[config.mk]
export PLATFORM = asap7
export DESIGN_NAME = muldiv_ctrl
export DESIGN_NICKNAME = d
export VERILOG_FILES = /design/src/rtl/muldiv_pkg.sv /design/src/rtl/md_cycle_counter.sv /design/src/rtl/muldiv_ctrl.sv
export SDC_FILE = /design/constraint.sdc
export NUM_CORES = 1
export LEC_CHECK = 0
export BUFFER_PORTS_ARGS = -buffer_cell BUFx2_ASAP7_75t_R
export CAP_MARGIN = 0
export CORE_MARGIN = 3
export CORE_UTILIZATION = 40
export CORNER = BC
export CTS_CLUSTER_DIAMETER = 15
export DETAILED_ROUTE_END_ITERATION = 8
export PLACE_DENSITY_LB_ADDON = 0.2
export SLEW_MARGIN = 15
export SYNTH_ARGS = -nofsm -noshare
export SYNTH_HDL_FRONTEND = slang
export SYNTH_HIERARCHICAL = 1
export SYNTH_MINIMUM_KEEP_SIZE = 0
export SYNTH_SLANG_ARGS = --single-unit
[constraint.sdc]
# times in ps, capacitances in fF
create_clock -name clk -period 150 [get_ports clk]
set_input_delay 30 -clock clk [delete_from_list [all_inputs] [get_ports clk]]
set_output_delay 30 -clock clk [all_outputs]
set_load 1 [all_outputs]
[src/rtl/muldiv_pkg.sv]
// muldiv_pkg: shared states, op encodings and default latencies for the multiply/divide sequencer
package muldiv_pkg;
    typedef enum logic [2:0] {IDLE, LAUNCH, RUN, WRITE, EXC} md_state_t;
    localparam logic MD_OP_MULT = 1'b0;
    localparam logic MD_OP_DIV = 1'b1;
    localparam int MD_MULT_CYCLES = 32;
    localparam int MD_DIV_CYCLES = 32;
    localparam int MD_CNT_W = 6;
endpackage

[src/rtl/md_cycle_counter.sv]
// md_cycle_counter: loadable down-counter that stops at zero instead of wrapping
module md_cycle_counter #(
    parameter int CNT_W = 6
) (
    input  logic             clk,
    input  logic             reset,
    input  logic             load,
    input  logic             en,
    input  logic [CNT_W-1:0] load_val,
    output logic             zero
);
    logic [CNT_W-1:0] cnt;
    always_ff @(posedge clk)
        if (reset) cnt <= '0;
        else if (load) cnt <= load_val;
        else if (en && cnt != '0) cnt <= cnt - 1'b1;
    assign zero = cnt == '0;
endmodule

[src/rtl/muldiv_ctrl.sv]
// muldiv_ctrl: launches the mult/div unit, counts its latency and commits HI/LO or raises div-by-zero.
// Divide-by-zero exception handling is enabled by defining MULDIV_DIV0_EXC_EN.
module muldiv_ctrl
    import muldiv_pkg::*;
#(
    parameter int MULT_CYCLES = MD_MULT_CYCLES,
    parameter int DIV_CYCLES = MD_DIV_CYCLES,
    parameter int CNT_W = MD_CNT_W
) (
    input  logic clk,
    input  logic reset,
    input  logic start,
    input  logic op,
    input  logic div_zero,
    output logic unit_start,
    output logic div_or_mult,
    output logic hilo_w,
    output logic busy,
    output logic done,
    output logic exc_div0
);
    md_state_t state, nxt;
    logic zero;
    always_ff @(posedge clk)
        if (reset) begin
            state <= IDLE;
            div_or_mult <= MD_OP_MULT;
        end else begin
            state <= nxt;
            if (state == IDLE && start) div_or_mult <= op;
        end
    md_cycle_counter #(.CNT_W(CNT_W)) u_cnt (
        .clk(clk),
        .reset(reset),
        .load(state == LAUNCH),
        .en(state == RUN),
        .load_val(div_or_mult == MD_OP_DIV ? CNT_W'(DIV_CYCLES - 1) : CNT_W'(MULT_CYCLES - 1)),
        .zero(zero)
    );
`ifdef MULDIV_DIV0_EXC_EN
    // the divider's zero flag is only meaningful in the cycle right after launch
    logic first_run;
    always_ff @(posedge clk)
        first_run <= !reset && state == LAUNCH;
    wire div0_hit = first_run && div_or_mult == MD_OP_DIV && div_zero;
    assign exc_div0 = state == EXC;
`else
    logic unused_div_zero;
    assign unused_div_zero = div_zero;
    wire div0_hit = 1'b0;
    assign exc_div0 = 1'b0;
`endif
    always_comb begin
        nxt = state;
        case (state)
            IDLE:    nxt = start ? LAUNCH : IDLE;
            LAUNCH:  nxt = RUN;
            RUN:     nxt = div0_hit ? EXC : zero ? WRITE : RUN;
            default: nxt = IDLE;
        endcase
    end
    assign unit_start = state == LAUNCH;
    assign hilo_w = state == WRITE;
    assign done = state == WRITE;
    assign busy = state != IDLE;
endmodule

==> results of run 1 <==
## power breakdown
group	internal, µW	switching [µW]	total [µW]
Combinational	66.0	54.0	120
Sequential	106	8.47	115
Clock	35.3	33.1	68.4
## critical path, cell delays in order (launching register included)
cell and delay (ps):
DFFHQNx1 48, BUFx3 24, NAND2x2 9, BUFx3 13
## stage by stage
step                      TNS (ps)  cells  setup slack, ps
after global routing         -21.3    125            -7.06
after detailed placement    -0.874    118           -0.874
after CTS                    -12.4    125            -4.05
after floorplan              -61.1     71            -15.8
final                        -6.82    125            -2.80
after global placement     -0.0954    118          -0.0954
## how the worst max path moves through the flow
stage,from,endpoint,cells after the start,slack (ps)
detailed placement,state[1]$_SDFF_PP0_,u_cnt/cnt[3]$_SDFFE_PP0P_,5,-0.9
global placement,state[1]$_SDFF_PP0_,u_cnt/cnt[3]$_SDFFE_PP0P_,5,-0.1
global route,state[0]$_SDFF_PP0_,busy,3,-7
CTS,state[0]$_SDFF_PP0_,hilo_w,3,-4
finish,state[0]$_SDFF_PP0_,busy,3,-3
floorplan,state[1]$_SDFF_PP0_,u_cnt/cnt[4]$_SDFFE_PP0P_,6,-16
## sequential cells by signal, summed over array words and instances (netlist names)
register and count:
state 2, u_cnt/cnt 6, div_or_mult 1
## cells by family after synthesis
logic type	share of synthesized area
DFF	0.314
buffers and inverters	0.0873
AOI/OAI and AO/OA	0.293
and+or+nand+nor	0.295
other	0.0105
## layout make-up
class                   instances  area share
tie cells                       7      0.0257
well taps                      32      0.0783
flip-flops and latches          9       0.222
inverters                      11      0.0441
clock buffers                   4      0.0245
repair buffers                 21       0.164
multi-input cells              41       0.442
## timing repair
action | in CTS | in global routing
pin swaps | 1 | 2
hold endpoints to repair | 0 | 0
endpoints found under the setup margin | 4 | 6
resized for setup | 9 | 2
setup buffers | 3 | 1
## layer usage
layer / part of all wire / track usage
M2: 0.40 / 0.0382
M3: 0.44 / 0.0318
M4: 0.050 / 0.00685
M5: 0.099 / 0.0175
M6: 0 / 0
M7: 0 / 0
## cells in the final DEF, fill, tap and decap left out, drive strengths merged
| cell | synthesis | final |
|---|---|---|
| BUF | 3 | 25 |
| INV | 11 | 11 |
| OA21 | 9 | 9 |
| DFFHQN | 9 | 9 |
| AND2 | 7 | 7 |
| TIEHI | 1 | 5 |
| OA31 | 3 | 3 |
| NOR2 | 3 | 3 |
| AND4 | 3 | 3 |
| NAND2 | 3 | 3 |
| AND3 | 3 | 3 |
| AO21 | 2 | 2 |
| TIELO | 1 | 2 |
| AOI211 | 2 | 2 |
| AND5 | 2 | 2 |
| NAND3 | 1 | 1 |
| AOI221 | 1 | 1 |
| OR2 | 1 | 1 |
| OAI22 | 1 | 1 |
==> results.toml, run 1 <==
[clock_tree]
numCtsBuffers = 3
cts_sinks = 9
clk_path_buf_depth = 2
clk_latency_ps = 29
clk_pin_slew_worst_paths_ps = 14
cts_tree = "built"
root_buffer = "BUFx2"
holdBufCountCts = 0
htreeDepth = 1

[logic_synthesis]
synth_top_area_frac = 0.314
synth-async-reset-ratio = 0
yosysSeqAreaShare = 0.314
synth_warnings = 33
syn_avg_cell_area_um2 = 0.127
syn_area_um2 = 8.35
synth_common_cells = "9 x DFFHQNx1, 9 x INVx1, 9 x OA21x2, 7 x AND2x2"
ys_ff_latch = 9
synth.distinct_cells = 24
synthFlopType = "DFFHQNx1"
syn_inst = 66
synth_top_area_cell = "DFFHQNx1"
synth_area_leaders = "DFFHQNx1 31%, OA21x2 11%, OA31x2 7.9%"

[detailed_routing]
drtIter0Drc = 4
wl_m2_um = 65
route.m3.wl_um = 71
routed_via_density = 4.94
vias = 618
routedWlPerCell_um = 1.29
routed_wl_um = 161
drcViolationCount = 0
ant_nets = 0
route.m4.wl_um = 8
dr.pass1.iters = 2

[timing]
setup-violations-final = 3
fin_hold_ws_ps = 9.03
rsz0062_at_grt = "yes"
fin_ws_ps = -2.80
max_slew.worst_pin.slew_ps = 37.2
finalMaxSlewViolations = 0
slew_headroom = 0.884
fmax_mhz = 6540
finClkSkew_ps = 1.47
fin_crit_ps = 153
hold_viol = 0
post-route-period-util = 1.02

[worst_hold_path]
min_to = "u_cnt/cnt[0]$_SDFFE_PP0P_"
min_from = "reset"
hold_depth = 2
min_path_type = "input pin to register"

[run_status]
status = "finished with violations"
violations = "setup timing"

[setup_path]
arrival_ps = 123
cp_max_fo = 3
end_kind = "primary output"
r2r_start = "state[1]$_SDFF_PP0_"
r2r_slack_ps = 1
worst_ep_required_time_ps = 120
crit_path_start_kind = "register"
path_class = "register to primary output"
rr_worst_depth = 5
timing.rr.end = "u_cnt/cnt[3]$_SDFFE_PP0P_"

[cells_and_area]
layout-drive-gt1-share = 0.602
regArea_um2 = 2.64
final_net_count = 99
final_area_um2 = 11.9
multiInputGateArea_um2 = 5.26
area_delta_synth_final_pct = 42.6
antenna_cells = 0
fill_cells = 117
final_core_util = 0.608

[pwr]
power.total_uw = 303
ir_worst_vdd_uv = 7480
powerDensity_nw_per_um2 = 25400
power.leakage_uw = 0.00766

[global_route]
overflow = 0
grt_pass1_vias = 588
grt_pass1_wl_um = 262
grtUsageTotal = 0.0191
grt_max_degree = 8

[run]
max_cap_viol_count = 0

[placement]
place_congestion = 0.454
hpwl_um = 133
port_buffers = 8
placed_cell_area_um2 = 10.9

[die]
fp.dieW_um = 10.6
core_area_um2 = 19.6
start_util = 0.426
num_rows = 16
ioPinCount = 11
dieArea_um2 = 112
die_h_um = 10.6
(Power assumes the default switching activity.)
==> run 2, diff against run 1 <==
--- a/config.mk
+++ b/config.mk
@@ -8,7 +8,7 @@
 export BUFFER_PORTS_ARGS = -buffer_cell BUFx2_ASAP7_75t_R
 export CAP_MARGIN = 0
 export CORE_MARGIN = 3
-export CORE_UTILIZATION = 40
+export CORE_UTILIZATION = 45
 export CORNER = BC
 export CTS_CLUSTER_DIAMETER = 15
 export DETAILED_ROUTE_END_ITERATION = 8
==> run 2 against run 1 <==
- the flow still finishes with violations (setup timing)
- utilization increased by 5.6 points
- sequential power about the same
- fmax decreased by 0.37%
- hold slack improved by 0.95 ps
- clock skew about the same
- clock power about the same
- cell count decreased by 2.4%
- die area decreased by 4.9%
- final area decreased by 3.7%
- routed wire length decreased by 2.5%
- critical path type unchanged
- highest routed layer unchanged
==> results.toml, run 2 (same netlist as run 1, synthesis figures left out) <==
[timing]
fin_ws_ps = -3.37
rsz0062_at_grt = "yes"
tns_ps = -9.03
finClkSkew_ps = 1.42
hold_viol = 0
fmax_mhz = 6520
finalMaxSlewViolations = 0
slew_headroom = 0.890
setup-violations-final = 3
fin_hold_ws_ps = 9.98
post-route-period-util = 1.02
fin_crit_ps = 153
max_slew.worst_pin.slew_ps = 35.1

[detailed_routing]
drtIter0Drc = 2
routedWlPerCell_um = 1.29
ant_nets = 0
routed_via_density = 5.10
dr.pass1.iters = 3
routed_wl_um = 157
drcViolationCount = 0
vias = 622

[cells_and_area]
final_net_count = 98
reg_top3 = "u_cnt/cnt: 6 flops, state: 2 flops, div_or_mult: 1 flops"
antenna_cells = 0
fill_cells = 100
instances_no_fill = 122
largest_reg_flops = 6
area_delta_synth_final_pct = 37.4
final_area_um2 = 11.5
final_core_util = 0.664
final_cell_mix = "15 x BUFx3, 9 x INVx1, 9 x OA21x2"
layout-drive-gt1-share = 0.587
regMostFlops = "u_cnt/cnt"
layout_commonest_cell = "BUFx3"

[clock_tree]
cts_sinks = 9
clk_latency_ps = 29
numCtsBuffers = 3
clk_pin_slew_worst_paths_ps = 13
cts_tree = "built"
holdBufCountCts = 0
htreeDepth = 1
clk_path_buf_depth = 2
root_buffer = "BUFx2"

[die]
num_rows = 15
fp.dieW_um = 10.3
core_area_um2 = 17.3
start_util = 0.484
dieArea_um2 = 106
ioPinCount = 11
die_h_um = 10.3

[run_status]
violations = "setup timing"
status = "finished with violations"

[placement]
placed_cell_area_um2 = 10.8
port_buffers = 8
placed_cells = 116
hpwl_um = 132
place_congestion = 0.496

[setup_path]
rr_worst_depth = 5
end_kind = "primary output"
crit_path_start_kind = "register"
path_class = "register to primary output"
arrival_ps = 123
timing.rr.end = "u_cnt/cnt[3]$_SDFFE_PP0P_"
cp_max_fo = 3
r2r_slack_ps = 2
r2r_start = "state[1]$_SDFF_PP0_"
worst_ep_required_time_ps = 120

[global_route]
gr-usage-m2 = 0.0329
overflow = 0
grt_pass1_vias = 621
grt_pass1_wl_um = 263
grtUsageTotal = 0.0197
grt.m4_usage = 0.00518
grt_max_degree = 9
busiest_layer = "M3"
grt_util_m3 = 0.0419

[pwr]
ir_worst_vdd_uv = 7440
powerDensity_nw_per_um2 = 25700
power.leakage_uw = 0.00729

[worst_hold_path]
min_from = "reset"
min_to = "u_cnt/cnt[0]$_SDFFE_PP0P_"
min_path_type = "input pin to register"
hold_depth = 2

[run]
max_cap_viol_count = 0
## run 2: changes by cell type in the layout (fill, tap and decap cells not counted), sizes merged
cell  before  now
BUF       25   24
## run 2: cell type report
| class | instances | area [µm²] | area share |
|---|---|---|---|
| Clock buffer | 4 | 0.292 | 0.0254 |
| Tie cell | 7 | 0.306 | 0.0267 |
| Timing Repair Buffer | 20 | 1.75 | 0.152 |
| Tap cell | 30 | 0.875 | 0.0762 |
| Inverter | 11 | 0.525 | 0.0457 |
| Multi-Input combinational cell | 41 | 5.09 | 0.443 |
| Sequential cell | 9 | 2.64 | 0.230 |
## run 2: metrics by stage
step / power (µW) / worst slack (ps)
after global routing: 305 / -8.62
after floorplan: 196 / -15.8
after detailed placement: 221 / -0.513
after CTS: 299 / -5.30
after global placement: 221 / 0.373
final: 295 / -3.37
## run 2: power by group
group	leakage, µW	switching, µW	internal, µW
logic	0.00560	50.6	60.4
clock network	0.000174	33.3	35.3
registers	0.00151	9.81	106
total	0.00729	93.6	202
## run 2: layer usage
layer | vias up | routed length [µm]
M4 | 11 | 6
M6 | 0 | 0
M1 | 268 | -
M7 | - | 0
M3 | 21 | 84
M5 | 0 | 10
M2 | 322 | 56
## run 2: critical path: stages, from the launching register on
cell and delay, ps:
DFFHQNx1 48, BUFx3 24, NAND2x2 9, BUFx3 13
## run 2: how the worst max path moves through the flow
stage | from | endpoint | slack [ps] | cells after the start
floorplan | state[1]$_SDFF_PP0_ | u_cnt/cnt[4]$_SDFFE_PP0P_ | -16 | 6
global placement | state[1]$_SDFF_PP0_ | u_cnt/cnt[3]$_SDFFE_PP0P_ | 0.4 | 5
detailed placement | state[1]$_SDFF_PP0_ | u_cnt/cnt[3]$_SDFFE_PP0P_ | -0.5 | 5
CTS | state[0]$_SDFF_PP0_ | hilo_w | -5 | 3
global route | state[0]$_SDFF_PP0_ | busy | -9 | 3
finish | state[0]$_SDFF_PP0_ | busy | -3 | 3
## run 2: repair_timing
| item | CTS | global route |
|---|---|---|
| pin swaps | 1 | 2 |
| setup buffers | 3 | 0 |
| endpoints found under the setup margin | 4 | 5 |
| gates resized for setup | 9 | 1 |
==> run 3, diff against run 2 <==
--- a/config.mk
+++ b/config.mk
@@ -5,14 +5,15 @@
 export SDC_FILE = /design/constraint.sdc
 export NUM_CORES = 1
 export LEC_CHECK = 0
+export ABC_AREA = 1
 export BUFFER_PORTS_ARGS = -buffer_cell BUFx2_ASAP7_75t_R
 export CAP_MARGIN = 0
-export CORE_MARGIN = 3
 export CORE_UTILIZATION = 45
 export CORNER = BC
 export CTS_CLUSTER_DIAMETER = 15
 export DETAILED_ROUTE_END_ITERATION = 8
 export PLACE_DENSITY_LB_ADDON = 0.2
+export SKIP_LAST_GASP = 1
 export SLEW_MARGIN = 15
 export SYNTH_ARGS = -nofsm -noshare
 export SYNTH_HDL_FRONTEND = slang
==> run 3 against run 2 <==
- the run still ends with setup timing unresolved
- sequential power up 20%
- fmax down 1.2%
- utilization down 3.4 points
- global-route usage up 3.2 points
- critical endpoint unchanged
- largest cell class unchanged
==> results.toml, run 3 <==
[cells_and_area]
reg_top3 = "u_cnt/cnt: 6 flops, state: 2 flops, div_or_mult: 1 flops"
largest_reg_flops = 6
layout-drive-gt1-share = 0.451
area_delta_synth_final_pct = 33.9
antenna_cells = 0
final_cell_mix = "17 x BUFx3, 10 x NAND2x1, 9 x INVx1, 9 x AOI21x1, 9 x BUFx2"
instances_no_fill = 147
final_net_count = 119
regMostFlops = "u_cnt/cnt"
final_core_util = 0.630
layout_commonest_cell = "BUFx3"

[clock_tree]
clk_pin_slew_worst_paths_ps = 13
root_buffer = "BUFx2"
cts_sinks = 9
htreeDepth = 1
holdBufCountCts = 0
cts_tree = "built"
clk_path_buf_depth = 2
numCtsBuffers = 3
clk_latency_ps = 29

[logic_synthesis]
synth_top_area_frac = 0.259
synth.distinct_cells = 26
yosysSeqAreaShare = 0.259
synth_common_cells = "11 x INVx1, 10 x NAND2x1, 10 x NOR2x1, 9 x AOI21x1, 9 x DFFHQNx1"
syn_area_um2 = 10.1
ys_ff_latch = 9
syn_inst = 84
synth_area_leaders = "DFFHQNx1 26%, AOI21x1 10%, OAI21x1 9.2%"
synthFlopType = "DFFHQNx1"
synth_top_area_cell = "DFFHQNx1"
synth-async-reset-ratio = 0
synth.most_common_cell = "INVx1"
synth_warnings = 33
syn_avg_cell_area_um2 = 0.121

[detailed_routing]
ant_nets = 0
wl_m2_um = 70
route.m4.wl_um = 8
drtIter0Drc = 2
route.m3.wl_um = 78
routed_wl_um = 162
routedWlPerCell_um = 1.10
drcViolationCount = 0
vias = 710
dr.pass1.iters = 2
routed_via_density = 4.83

[timing]
finClkSkew_ps = 1.54
fin_crit_ps = 155
rsz0062_at_grt = "yes"
post-route-period-util = 1.04
tns_ps = -14.6
max_slew.worst_pin.slew_ps = 34.0
finalMaxSlewViolations = 0
setup-violations-final = 3
slew_headroom = 0.894
fin_ws_ps = -5.26
fmax_mhz = 6440
hold_viol = 0

[die]
num_rows = 17
die_h_um = 6.75
ioPinCount = 11
dieArea_um2 = 45.5
core_area_um2 = 21.6
fp.dieW_um = 6.75
start_util = 0.471

[pwr]
powerDensity_nw_per_um2 = 35800
power_frac_seq = 0.286
power.leakage_uw = 0.00854
clkPwrFrac = 0.142
ir_worst_vdd_uv = 10600
power.total_uw = 487
p_comb_frac = 0.572
p_sw_frac = 0.423
p_sw_uw = 206
internal-power_uw = 281

[placement]
placed_cells = 141
hpwl_um = 138
place_congestion = 0.467
port_buffers = 8

[setup_path]
timing.rr.end = "u_cnt/cnt[1]$_SDFFE_PP0P_"
arrival_ps = 125
cp_max_fo = 3
r2r_slack_ps = 7
rr_worst_depth = 7
end_kind = "primary output"
worst_ep_required_time_ps = 120
path_class = "register to primary output"
r2r_start = "state[1]$_SDFF_PP0_"
crit_path_start_kind = "register"

[worst_hold_path]
min_to = "u_cnt/cnt[3]$_SDFFE_PP0P_"
min_from = "reset"
hold_depth = 2
min_path_type = "input pin to register"

[global_route]
grt_max_degree = 6
grtUsageTotal = 0.0513
grt_pass1_wl_um = 279
overflow = 0
grt_pass1_vias = 668

[run_status]
violations = "setup timing"
status = "finished with violations"

[run]
max_cap_viol_count = 0
run 3: cell families after synthesis:
group / Yosys count / share of synthesized area
AND/OR/NAND/NOR: 31 / 0.345
AO/OA/AOI/OAI: 22 / 0.250
buffers and inverters: 19 / 0.122
flip-flops: 9 / 0.259
other: 2 / 0.00862
XOR/XNOR: 1 / 0.0158
run 3: final cells by class:
type	instances	area, µm²
Timing Repair Buffer	25	2.26
Fill cell	133	7.98
Multi-Input combinational cell	54	6.31
Tap cell	34	0.991
Sequential cell	9	2.65
Inverter	14	0.773
Tie cell	7	0.306
Clock buffer	4	0.292
run 3: worst max-delay path by stage:
stage                        startpoint                   endpoint  slack [ps]  cells past startpoint
floorplan           state[1]$_SDFF_PP0_  u_cnt/cnt[4]$_SDFFE_PP0P_       -0.01                      9
global placement    state[1]$_SDFF_PP0_  u_cnt/cnt[4]$_SDFFE_PP0P_        0.06                      7
detailed placement  state[1]$_SDFF_PP0_  u_cnt/cnt[4]$_SDFFE_PP0P_        -0.8                      7
CTS                 state[0]$_SDFF_PP0_                       busy          -6                      3
global route        state[0]$_SDFF_PP0_                       busy          -9                      3
finish              state[0]$_SDFF_PP0_                       busy          -5                      3
run 3: timing repair:
item,4_1_cts,5_1_grt
resized for setup,9,1
pin swaps,0,1
setup buffers,2,1
setup endpoints to repair,4,8
run 3: power by group through the flow:
stage	logic, µW	registers (µW)	clock network (µW)
finish	279	139	68.9
detailed placement	270	142	0
floorplan	211	142	0
global placement	267	142	0
global route	290	140	74.3
CTS	277	140	70.2
run 3: through the flow:
step / setup slack [ps] / area [µm²] / hold slack (ps)
after floorplan: -0.0112 / 10.5 / 24.7
after global placement: 0.0633 / 12.9 / 44.2
after detailed placement: -0.764 / 12.9 / 44.3
after CTS: -5.65 / 13.5 / 12.1
after global routing: -9.44 / 13.6 / 11.2
final: -5.26 / 13.6 / 12.1
run 3: routing by layer:
metal	vias up	global-route usage	share of wire
M1	307	-	-
M2	370	0.111	0.43
M3	23	0.101	0.48
M4	10	0.0192	0.049
M5	0	0.0197	0.031
M6	0	0	0
M7	-	0	0
run 3: critical path, cell delays in order (launching register included):
cell      delay (ps)
DFFHQNx2          55
BUFx6f            20
NAND2x1            9
BUFx3             13
